`src/rtl/dmem_arbiter.sv`:
```
// Arbiter sharing the single-port data memory between the CPU MEM stage and an
// external loader/debug master, with a req/ack memory handshake and a watchdog.
module dmem_arbiter #(
   parameter int ADDR_W  = 32,
   parameter int DATA_W  = 32,
   parameter int TIMEOUT = 16
) (
   input  logic              clk_i,
   input  logic              rst_i,
   input  logic              cpu_req_i,
   input  logic              cpu_we_i,
   input  logic [ADDR_W-1:0] cpu_addr_i,
   input  logic [DATA_W-1:0] cpu_wdata_i,
   output logic [DATA_W-1:0] cpu_rdata_o,
   output logic              cpu_ack_o,
   output logic              cpu_stall_o,
   input  logic              ext_req_i,
   input  logic              ext_we_i,
   input  logic [ADDR_W-1:0] ext_addr_i,
   input  logic [DATA_W-1:0] ext_wdata_i,
   output logic [DATA_W-1:0] ext_rdata_o,
   output logic              ext_ack_o,
   output logic              mem_req_o,
   output logic              mem_we_o,
   output logic [ADDR_W-1:0] mem_addr_o,
   output logic [DATA_W-1:0] mem_wdata_o,
   input  logic [DATA_W-1:0] mem_rdata_i,
   input  logic              mem_ack_i,
   output logic              err_o,
   output logic              err_owner_o
);

   localparam int CNT_W = $clog2(TIMEOUT + 1);
   localparam logic [CNT_W-1:0] TIMEOUT_C = CNT_W'(TIMEOUT);
   localparam logic [CNT_W-1:0] CNT_ONE_C = CNT_W'(1);

   typedef enum logic [1:0] {
      ST_IDLE = 2'd0,
      ST_BUSY = 2'd1,
      ST_DONE = 2'd2
   } state_t;

   state_t              state_r;
   state_t              next_state_s;
   logic [CNT_W-1:0]    cnt_r;
   logic                owner_r;       // 0 = CPU, 1 = EXT
   logic                last_owner_r;
   logic                grant_s;
   logic                grant_ext_s;
   logic                mem_done_s;
   logic                timeout_s;
   logic                mem_req_r;
   logic                mem_we_r;
   logic [ADDR_W-1:0]   mem_addr_r;
   logic [DATA_W-1:0]   mem_wdata_r;
   logic [DATA_W-1:0]   cpu_rdata_r;
   logic [DATA_W-1:0]   ext_rdata_r;
   logic                cpu_ack_r;
   logic                ext_ack_r;
   logic                err_r;
   logic                err_owner_r;

   // Next-state, round-robin grant and BUSY-exit decode.
   always_comb begin
      next_state_s = state_r;
      grant_s      = 1'b0;
      grant_ext_s  = 1'b0;
      mem_done_s   = 1'b0;
      timeout_s    = 1'b0;
      case (state_r)
         ST_IDLE: begin
            if (cpu_req_i && ext_req_i) begin
               grant_s      = 1'b1;
               grant_ext_s  = ~last_owner_r;
               next_state_s = ST_BUSY;
            end else if (cpu_req_i) begin
               grant_s      = 1'b1;
               grant_ext_s  = 1'b0;
               next_state_s = ST_BUSY;
            end else if (ext_req_i) begin
               grant_s      = 1'b1;
               grant_ext_s  = 1'b1;
               next_state_s = ST_BUSY;
            end else begin
               next_state_s = ST_IDLE;
            end
         end
         ST_BUSY: begin
            if (mem_ack_i) begin
               mem_done_s   = 1'b1;
               next_state_s = ST_DONE;
            end else if (cnt_r == TIMEOUT_C) begin
               timeout_s    = 1'b1;
               next_state_s = ST_DONE;
            end else begin
               next_state_s = ST_BUSY;
            end
         end
         ST_DONE: begin
            next_state_s = ST_IDLE;
         end
         default: begin
            next_state_s = ST_IDLE;
         end
      endcase
   end

   // State, ownership and watchdog counter.
   always_ff @(posedge clk_i) begin
      if (rst_i) begin
         state_r      <= ST_IDLE;
         cnt_r        <= '0;
         owner_r      <= 1'b0;
         last_owner_r <= 1'b1;   // EXT, so the CPU wins the first tie
      end else begin
         state_r <= next_state_s;
         if (grant_s) begin
            owner_r      <= grant_ext_s;
            last_owner_r <= grant_ext_s;
            cnt_r        <= CNT_ONE_C;
         end else if ((state_r == ST_BUSY) && !mem_done_s && !timeout_s) begin
            cnt_r <= cnt_r + CNT_ONE_C;
         end else begin
            cnt_r <= cnt_r;
         end
      end
   end

   // Latched request copy driving the memory side; we/req only live in BUSY.
   always_ff @(posedge clk_i) begin
      if (rst_i) begin
         mem_req_r   <= 1'b0;
         mem_we_r    <= 1'b0;
         mem_addr_r  <= '0;
         mem_wdata_r <= '0;
      end else if (grant_s) begin
         mem_req_r   <= 1'b1;
         mem_we_r    <= grant_ext_s ? ext_we_i    : cpu_we_i;
         mem_addr_r  <= grant_ext_s ? ext_addr_i  : cpu_addr_i;
         mem_wdata_r <= grant_ext_s ? ext_wdata_i : cpu_wdata_i;
      end else if (mem_done_s || timeout_s) begin
         mem_req_r <= 1'b0;
         mem_we_r  <= 1'b0;
      end else begin
         mem_req_r <= mem_req_r;
         mem_we_r  <= mem_we_r;
      end
   end

   // Completion: owner ack pulse, read data capture and sticky timeout error.
   always_ff @(posedge clk_i) begin
      if (rst_i) begin
         cpu_ack_r   <= 1'b0;
         ext_ack_r   <= 1'b0;
         cpu_rdata_r <= '0;
         ext_rdata_r <= '0;
         err_r       <= 1'b0;
         err_owner_r <= 1'b0;
      end else begin
         cpu_ack_r <= (mem_done_s | timeout_s) & ~owner_r;
         ext_ack_r <= (mem_done_s | timeout_s) & owner_r;
         if (timeout_s) begin
            err_r       <= 1'b1;
            err_owner_r <= owner_r;
            if (owner_r) begin
               ext_rdata_r <= '0;
            end else begin
               cpu_rdata_r <= '0;
            end
         end else if (mem_done_s && !mem_we_r) begin
            if (owner_r) begin
               ext_rdata_r <= mem_rdata_i;
            end else begin
               cpu_rdata_r <= mem_rdata_i;
            end
         end else begin
            cpu_rdata_r <= cpu_rdata_r;
         end
      end
   end

   assign cpu_rdata_o = cpu_rdata_r;
   assign ext_rdata_o = ext_rdata_r;
   assign cpu_ack_o   = cpu_ack_r;
   assign ext_ack_o   = ext_ack_r;
   assign cpu_stall_o = cpu_req_i & ~cpu_ack_r;
   assign mem_req_o   = mem_req_r;
   assign mem_we_o    = mem_we_r;
   assign mem_addr_o  = mem_addr_r;
   assign mem_wdata_o = mem_wdata_r;
   assign err_o       = err_r;
   assign err_owner_o = err_owner_r;

endmodule

```
`config.mk`:
```
export PLATFORM = asap7
export DESIGN_NAME = dmem_arbiter
export DESIGN_NICKNAME = d
export VERILOG_FILES = /design/src/rtl/dmem_arbiter.sv
export SDC_FILE = /design/constraint.sdc
export NUM_CORES = 1
export LEC_CHECK = 0
export ABC_AREA = 1
export BUFFER_PORTS_ARGS = -buffer_cell BUFx4_ASAP7_75t_R
export CAP_MARGIN = 20
export CORE_UTILIZATION = 42
export CORNER = TC
export CTS_BUF_LIST = BUFx8_ASAP7_75t_R BUFx16f_ASAP7_75t_R
export CTS_CLUSTER_SIZE = 16
export DETAILED_ROUTE_END_ITERATION = 10
export PLACE_DENSITY = 0.71
export SYNTH_ARGS = -nofsm -noshare
export SYNTH_HDL_FRONTEND = slang
export SYNTH_SLANG_ARGS = --single-unit
export TNS_END_PERCENT = 10
```
`constraint.sdc`:
```
# times in ps, capacitances in fF
create_clock -name clk_i -period 240 [get_ports clk_i]
set_clock_uncertainty 5 [all_clocks]
set_input_delay 36 -clock clk_i [delete_from_list [all_inputs] [get_ports clk_i]]
set_output_delay 36 -clock clk_i [all_outputs]
set_load 10 [all_outputs]
```
==> results.toml, run 1 <==
[status]
status = "complete, but fails checks"
violations = "negative setup slack"

[logic_synthesis]
synth_cell_type_count = 28
yosys_most_used_dff = "DFFHQNx1"
netlist.area_leader.share_pct = 35.8
syn_nets = 1038
synth_cells = 871
synth_most_common_cell = "INVx1"
syn_area_per_cell_um2 = 0.134
ys_async_sr_fraction_pct = 0
synth_largest_area_cell = "DFFHQNx1"
synth.area.top_cells = "DFFHQNx1 (36%), OAI21x1 (13%), AOI21x1 (11%)"
ys_seq_area_share_pct = 35.8
ys_ff_latch = 143
synth_area_um2 = 116
yosysWarnings = 1
synth_common_cells = "INVx1 (179), DFFHQNx1 (143), OAI21x1 (134), AOI21x1 (105), NOR2x1 (75)"

[route]
drt_first_pass_iters = 4
drc_errors = 0
drt-initial-drc-count = 187
viasPerCell = 6.52
wl_um = 3270
via_count = 10194
routedWlPerCell_um = 2.09
ant_nets = 0

[timing]
setup_tns_ps = -1706
setup_viol = 129
rsz0062_at_grt = "true"
tightest_slew_ps = 210
maxSlewHeadroom_pct = 34.3
holdWs_ps = 1.44
slew_viol_final = 0
fin_crit_ps = 261
hold_viol = 0
setup_ws_ps = -21.5
finalCritPeriodShare_pct = 109
max_freq_mhz = 3820

[worst_setup_path]
cp-startpoint = "state_r[0]"
crit_slowest_cell = "DFFHQNx1"
cp_cell_sequence = "INVx2, AND3x4, INVx3, OAI21x1, BUFx6f, BUFx8, NAND3x1, AOI21x1"
end_kind = "flop"
path_buf_inv = 4
critical-path-top-delay-family = "buffers and inverters"
path_max_fanout = 9
cpPeakStageDelay_ps = 62
critPathKind = "flop to flop"
cp.required_ps = 292
r2r_start = "state_r[0]"
critPathLaunchType = "flop"
crit_arrival_ps = 313

[global_route]
grt_pass1_vias = 9744
grt_max_degree = 68
grt_overflow = 0
gr-usage-all-layers_pct = 11.1
grt_first_pass_wirelength_um = 4970

[clock_tree]
clockBufferDepth = 2
cts_sinks = 143
clkLatencyLatePin_ps = 79
cts_root_buf = "BUFx8"
clkSlewWorstSetupHoldPaths_ps = 14
htree_num_levels = 4
tritoncts = "built"
numCtsBuffers = 17

[pwr]
power_frac_clock_pct = 35.8
seqPwrFrac_pct = 32.3
p_per_area_nw_per_um2 = 14200
internal-power_mw = 1.63
net-switching-power_mw = 0.915
p_comb_share_pct = 32.0
peakVddDrop_v = 0.00853
p_leak_nw = 176
finalPower_mw = 2.55
swShare_pct = 35.9

[placement]
place.gp.congestion = 0.550
port_buffers = 301
postPlaceCellArea_um2 = 148
dpl.hpwl_um = 2080

[cells_and_area]
diodes = 0
stdcell_area_um2 = 179
drive_above_1_share_pct = 46.8
layout.nets = 1595
final_core_util_pct = 65.6
syn2layout_area_growth_pct = 53.9

[die]
die_w_um = 18.7
start_util_pct = 42.6
die-area_um2 = 348
die_y_um = 18.7
rows = 61
num_io_pins = 302
core_area_um2 = 273

[worst_hold_path]
min_path_type = "primary input to flop"
hp-start = "ext_we_i"

[flow_run]
maxCapViolCount = 0
[worst reg2reg max path, stage by stage (launching register included)]
cell and delay [ps]:
DFFHQNx1 62, INVx2 22, AND3x4 34, INVx3 9
OAI21x1 13, BUFx6f 29, BUFx8 40, NAND3x1 13
AOI21x1 13
[metal layers]
metal	global-route usage (%)	wire length, um
M2	25.6	1180
M3	21.1	1520
M4	4.41	417
M5	3.28	146
M6	0.0179	0
M7	0.0819	3
[stage by stage]
stage          setup WS (ps)  instances
6_report               -21.5       1563
5_1_grt                -27.8       1563
4_1_cts                -12.7       1543
3_5_place_dp           -13.2       1263
3_3_place_gp           -13.8       1263
2_1_floorplan          -7.28        871
[cells by family after synthesis]
logic type,share of synthesized area (%)
compound gates,32.7
buf+inv,14.5
simple gates,17.0
flops,35.8
[power groups by stage]
stage          logic [mW]  registers, mW  clock network (mW)
5_1_grt             0.838          0.823               0.942
4_1_cts             0.794          0.821               0.916
3_3_place_gp        0.700          0.841                   0
3_5_place_dp        0.700          0.842                   0
6_report            0.813          0.822               0.910
2_1_floorplan       0.517          0.838                   0
[placed cells by master (no fill, tap or decap), types with 2 or more instances in the layout]
master and n:
NOR2x2 2, INVx3 4, BUFx4f 4, NOR2x1 74, BUFx2 252, BUFx4 299, AOI21x1 105, AND3x1 8
BUFx8 2, NAND3x1 62, AND2x2 3, BUFx16f 20, INVx1 172, OA21x2 4, INVx2 8, NAND3x2 5
BUFx6f 16, OAI22x1 64, BUFx3 17, AO21x1 2, BUFx12f 6, INVx6 5, BUFx10 6, OAI21x1 134
NAND2x2 5, CKINVDCx6p67 5, DFFHQNx1 142, INVx8 2, BUFx24 3
[worst paths after layout]
check                           cells after the start  slack [ps]              to
worst max register to register                      8         -21  ext_rdata_o[0]
worst min-delay path                                4           1        mem_we_o
worst max-delay path                                8         -21  ext_rdata_o[0]
worst min register to register                      1          47   mem_addr_o[7]
[registers in the layout (all words and copies together) (netlist names), 2 cells and up]
name / count
cpu_rdata_o: 32
ext_rdata_o: 32
mem_wdata_o: 32
state_r: 2
mem_addr_o: 32
cnt_r: 5
[repair_timing]
item,4_1_cts,5_1_grt
gates resized for setup,22,19
hold buffers,238,14
hold endpoints to repair,67,10
endpoints found under the setup margin,131,137
pin swaps,4,6
gates cloned,5,4
setup buffers,5,3
[layout make-up]
cell class | instances | area (um2)
Clock inverter | 15 | 2.86
Sequential cell | 143 | 41.7
Tap cell | 122 | 3.56
Fill cell | 1207 | 93.9
Multi-Input combinational cell | 475 | 58.7
Timing Repair Buffer | 609 | 58.9
Clock buffer | 17 | 5.31
Inverter | 182 | 8.15
No activity file was read; power rests on OpenSTA's default activity.
==> run 2, diff against run 1 <==
MAX_ROUTING_LAYER = M5   (was unset)
PLACE_DENSITY = 0.69   (was 0.71)
clock period = 305 ps   (was 240 ps; I/O delays follow)
==> results.toml, run 2 (synthesized netlist as in run 1, its figures left out) <==
[die]
rows = 61
die_w_um = 18.7
die_y_um = 18.7
num_io_pins = 302
core_area_um2 = 273
start_util_pct = 42.6
die-area_um2 = 348

[pwr]
internal-power_mw = 1.23
p_leak_nw = 154
p_per_area_nw_per_um2 = 11700
swShare_pct = 34.9
peakVddDrop_v = 0.00615
p_comb_share_pct = 30.9
net-switching-power_mw = 0.660
seqPwrFrac_pct = 34.3
power_frac_clock_pct = 34.8
finalPower_mw = 1.89

[cells_and_area]
stdcell_area_um2 = 162
diodes = 0
drive_above_1_share_pct = 39.3
layout.nets = 1438
n_fill_cell = 1408
layout_commonest_cell = "BUFx4"
final_core_util_pct = 59.2
layout_common_cells = "BUFx4 (301), INVx1 (178), DFFHQNx1 (141)"
finalNonFillerCells = 1405
syn2layout_area_growth_pct = 38.9

[worst_setup_path]
end_kind = "flop"
crit_arrival_ps = 353
path_max_fanout = 64
r2r_slack_ps = 11
r2r_start = "state_r[1]"
reg2regPathDepth = 6
cp.required_ps = 364
critPathLaunchType = "flop"
regToRegEndpoint = "mem_addr_o[5]"
critPathKind = "flop to flop"

[clock_tree]
cts_root_buf = "BUFx8"
clkSlewWorstSetupHoldPaths_ps = 14
cts_sinks = 143
numCtsBuffers = 17
htree_num_levels = 4
clockBufferDepth = 2
tritoncts = "built"
clkLatencyLatePin_ps = 78

[timing]
setup_ws_ps = 10.9
hold_viol = 0
tightest_slew_ps = 195
rsz0062_at_grt = "false"
setup_viol = 0
holdWs_ps = 10.3
setup_tns_ps = 0
max_freq_mhz = 3400
fin_crit_ps = 294
finalCritPeriodShare_pct = 96.4
slew_viol_final = 0
maxSlewHeadroom_pct = 39.0

[global_route]
grt_pass1_vias = 8715
grt_max_degree = 68
gr-usage-all-layers_pct = 13.4
grt_first_pass_wirelength_um = 4610
grt_overflow = 0

[route]
drt-initial-drc-count = 123
routedWlPerCell_um = 2.12
wl_m3_um = 1350
wl_um = 2970
via_count = 9157
viasPerCell = 6.52
drc_errors = 0
wl_m2_um = 1150
drt_first_pass_iters = 4
route.m4.wl_um = 266
ant_nets = 0

[worst_hold_path]
min_path_type = "primary input to flop"
hp-start = "ext_addr_i[20]"
worstHoldEndpoint = "mem_addr_o[20]"
hold_depth = 4

[status]
status = "complete, no violations"

[placement]
dpl.hpwl_um = 2150
dp.cells = 1243
dpl_worst_slack_ps = 21.6
port_buffers = 301
place.gp.congestion = 0.650
postPlaceCellArea_um2 = 145

[flow_run]
maxCapViolCount = 0
==> run 2: cell types whose count changed in the layout (fill, tap and decap cells not counted), sizes merged <==
cell,before,now
BUF,626,469
CKINVDC,5,1
INV,192,195
==> run 2: worst max-delay path: stages, from the launching register on <==
cell	delay, ps
DFFHQNx2	74
AND2x4	33
NAND2x1	28
BUFx16f	37
OAI21x1	25
OAI22x1	17
BUFx2	24
==> run 2: how the worst max path moves through the flow <==
stage               start         endpoint  slack (ps)  depth (start not counted)
2_1_floorplan    mem_we_o   cpu_rdata_o[0]          35                          7
3_3_place_gp    mem_ack_i  ext_rdata_o[24]          23                          8
3_5_place_dp    mem_ack_i  ext_rdata_o[23]          22                          8
4_1_cts        state_r[1]   mem_addr_o[18]           9                          7
5_1_grt        state_r[1]   mem_addr_o[26]           1                          7
6_report       state_r[1]    mem_addr_o[5]          11                          6
==> run 2: power groups by stage <==
stage	Combinational, mW	Sequential [mW]	Clock, mW
floorplan	0.405	0.659	0
global placement	0.537	0.662	0
detailed placement	0.538	0.663	0
CTS	0.582	0.648	0.662
global route	0.604	0.650	0.678
finish	0.584	0.648	0.657
==> run 2: layout make-up <==
class                      count  area [um2]  area share, %
multi-input combinational    475        57.9           35.8
inverter                     182        8.06           4.99
clock inverter                14        1.36          0.839
sequential                   143        41.7           25.8
clock buffer                  17        5.31           3.28
tap                          122        3.56           2.20
timing repair buffer         452        43.8           27.1
==> run 2: per-layer routing <==
metal / global-route usage [%] / part of all wire, % / vias up
M7: - / 0 / -
M6: - / 0 / 0
M5: 4.03 / 7.1 / 0
M4: 3.42 / 9.0 / 205
M3: 19.4 / 45 / 518
M2: 23.8 / 39 / 4808
M1: - / - / 3626
==> run 2: repair_timing <==
| action | 4_1_cts | 5_1_grt |
|---|---|---|
| endpoints found under the setup margin | 0 | 58 |
| hold buffers | 129 | 0 |
| resized for setup | 0 | 5 |
| setup buffers | 0 | 2 |
| endpoints found under the hold margin | 69 | 0 |
==> run 3, diff against run 2 <==
BUFFER_PORTS_ARGS = unset   (was -buffer_cell BUFx4_ASAP7_75t_R)
DONT_BUFFER_PORTS = 1   (was unset)
PLACE_DENSITY = unset   (was 0.69)
==> results.toml, run 3 (synthesized netlist as in run 1, its figures left out) <==
[timing]
fin_crit_ps = 301
finalCritPeriodShare_pct = 98.7
tightest_slew_ps = 177
max_freq_mhz = 3320
rsz0062_at_grt = "true"
setup_viol = 0
hold_viol = 0
maxSlewHeadroom_pct = 44.7
slew_viol_final = 0

[pwr]
p_per_area_nw_per_um2 = 12900
p_leak_nw = 125
power_frac_clock_pct = 38.6
net-switching-power_mw = 0.678
internal-power_mw = 1.23
swShare_pct = 35.5
p_comb_share_pct = 27.4
seqPwrFrac_pct = 34.0
peakVddDrop_v = 0.00835

[die]
die_y_um = 18.7
num_io_pins = 302
rows = 61
die_w_um = 18.7
die-area_um2 = 348
start_util_pct = 42.6
core_area_um2 = 273

[global_route]
grt_pass1_vias = 7867
grt_first_pass_wirelength_um = 4150
gr-usage-all-layers_pct = 12.2
grt_overflow = 0
grt_max_degree = 71

[route]
wl_um = 2960
drt-initial-drc-count = 208
wl_m3_um = 1340
drc_errors = 0
via_count = 8996
routedWlPerCell_um = 2.25
viasPerCell = 6.84
drt_first_pass_iters = 3
wl_m2_um = 1080
ant_nets = 0
route.m4.wl_um = 324

[cells_and_area]
layout_common_cells = "BUFx2 (331), INVx1 (178), DFFHQNx1 (140)"
finalNonFillerCells = 1316
n_fill_cell = 1256
diodes = 0
drive_above_1_share_pct = 35.0
syn2layout_area_growth_pct = 26.7
layout_commonest_cell = "BUFx2"
final_core_util_pct = 54.1
layout.nets = 1348

[worst_hold_path]
min_path_type = "primary input to flop"
hp-start = "ext_addr_i[3]"

[worst_setup_path]
cp.required_ps = 364
path_max_fanout = 30
critPathKind = "flop to flop"
cp-startpoint = "state_r[1]"
crit_arrival_ps = 360
r2r_start = "state_r[1]"
end_kind = "flop"
critPathLaunchType = "flop"
r2r_slack_ps = 4

[clock_tree]
clkLatencyLatePin_ps = 82
numCtsBuffers = 17
htree_num_levels = 4
clockBufferDepth = 2
tritoncts = "built"
cts_root_buf = "BUFx8"
cts_sinks = 143
clkSlewWorstSetupHoldPaths_ps = 15

[placement]
port_buffers = 0
place.gp.congestion = 0.619
dpl.hpwl_um = 1890
dp.cells = 948

[status]
status = "complete, no violations"

[flow_run]
maxCapViolCount = 0
==> run 3: cell count changes in the layout (fill, tap and decap cells not counted), moves of 2 or more <==
cell          previous run  this run
BUFx2                  129       331
INVx3                    8         4
BUFx10                   1         3
BUFx8                    1         3
BUFx4                  301         1
CKINVDCx6p67             0         2
BUFx3                    6        13
==> run 3: cell type report <==
| type | instances | area, um2 | area share (%) |
|---|---|---|---|
| Tap cell | 122 | 3.56 | 2.41 |
| Multi-Input combinational cell | 475 | 58.1 | 39.3 |
| Clock inverter | 12 | 1.60 | 1.09 |
| Inverter | 182 | 8.06 | 5.46 |
| Sequential cell | 143 | 41.8 | 28.3 |
| Clock buffer | 20 | 6.12 | 4.15 |
| Timing Repair Buffer | 362 | 28.4 | 19.3 |
==> run 3: worst paths after layout <==
check	end	cells past startpoint
hold / removal	mem_addr_o[3]	4
setup / recovery	mem_addr_o[23]	7
setup reg to reg	mem_addr_o[23]	7
hold reg to reg	mem_addr_o[22]	1
==> run 3: metrics by stage <==
stage / hold WS (ps) / total power [mW] / setup WS, ps / instance area (um2) / TNS (ps)
floorplan: 46.2 / 1.06 / 35.3 / 116 / 0
global placement: 43.0 / 1.07 / 33.1 / 115 / 0
detailed placement: 42.5 / 1.07 / 29.1 / 115 / 0
CTS: -34.7 / 1.87 / 4.56 / 137 / 0
global route: -0.474 / 1.95 / -4.91 / 148 / -11.4
finish: 1.49 / 1.91 / 3.83 / 148 / 0
==> run 3: power by group through the flow <==
stage	combinational, mW	clock (mW)	sequential [mW]
after global placement	0.402	0	0.663
final	0.523	0.735	0.648
after CTS	0.477	0.744	0.648
after floorplan	0.405	0	0.659
after global routing	0.541	0.761	0.650
after detailed placement	0.402	0	0.663
==> run 3: worst max-delay path, stage by stage (launching register included) <==
cell	delay (ps)
DFFHQNx2	72
AND2x4	34
OAI21x1	16
BUFx2	34
NAND2x2	22
BUFx10	39
OAI22x1	26
BUFx2	24
==> run 3: metal layers <==
metal	part of all wire, %	vias to the layer above	track usage, %
M4	11	207	4.39
M3	45	623	17.2
M1	-	3445	-
M7	0	-	-
M2	36	4721	20.8
M5	7.2	0	3.82
M6	0	0	-
==> run 3: repair_timing <==
item                                   CTS  global route
endpoints found under the hold margin  137            87
hold buffers                           197           135
setup buffers                            0             3
setup endpoints to repair                0            26
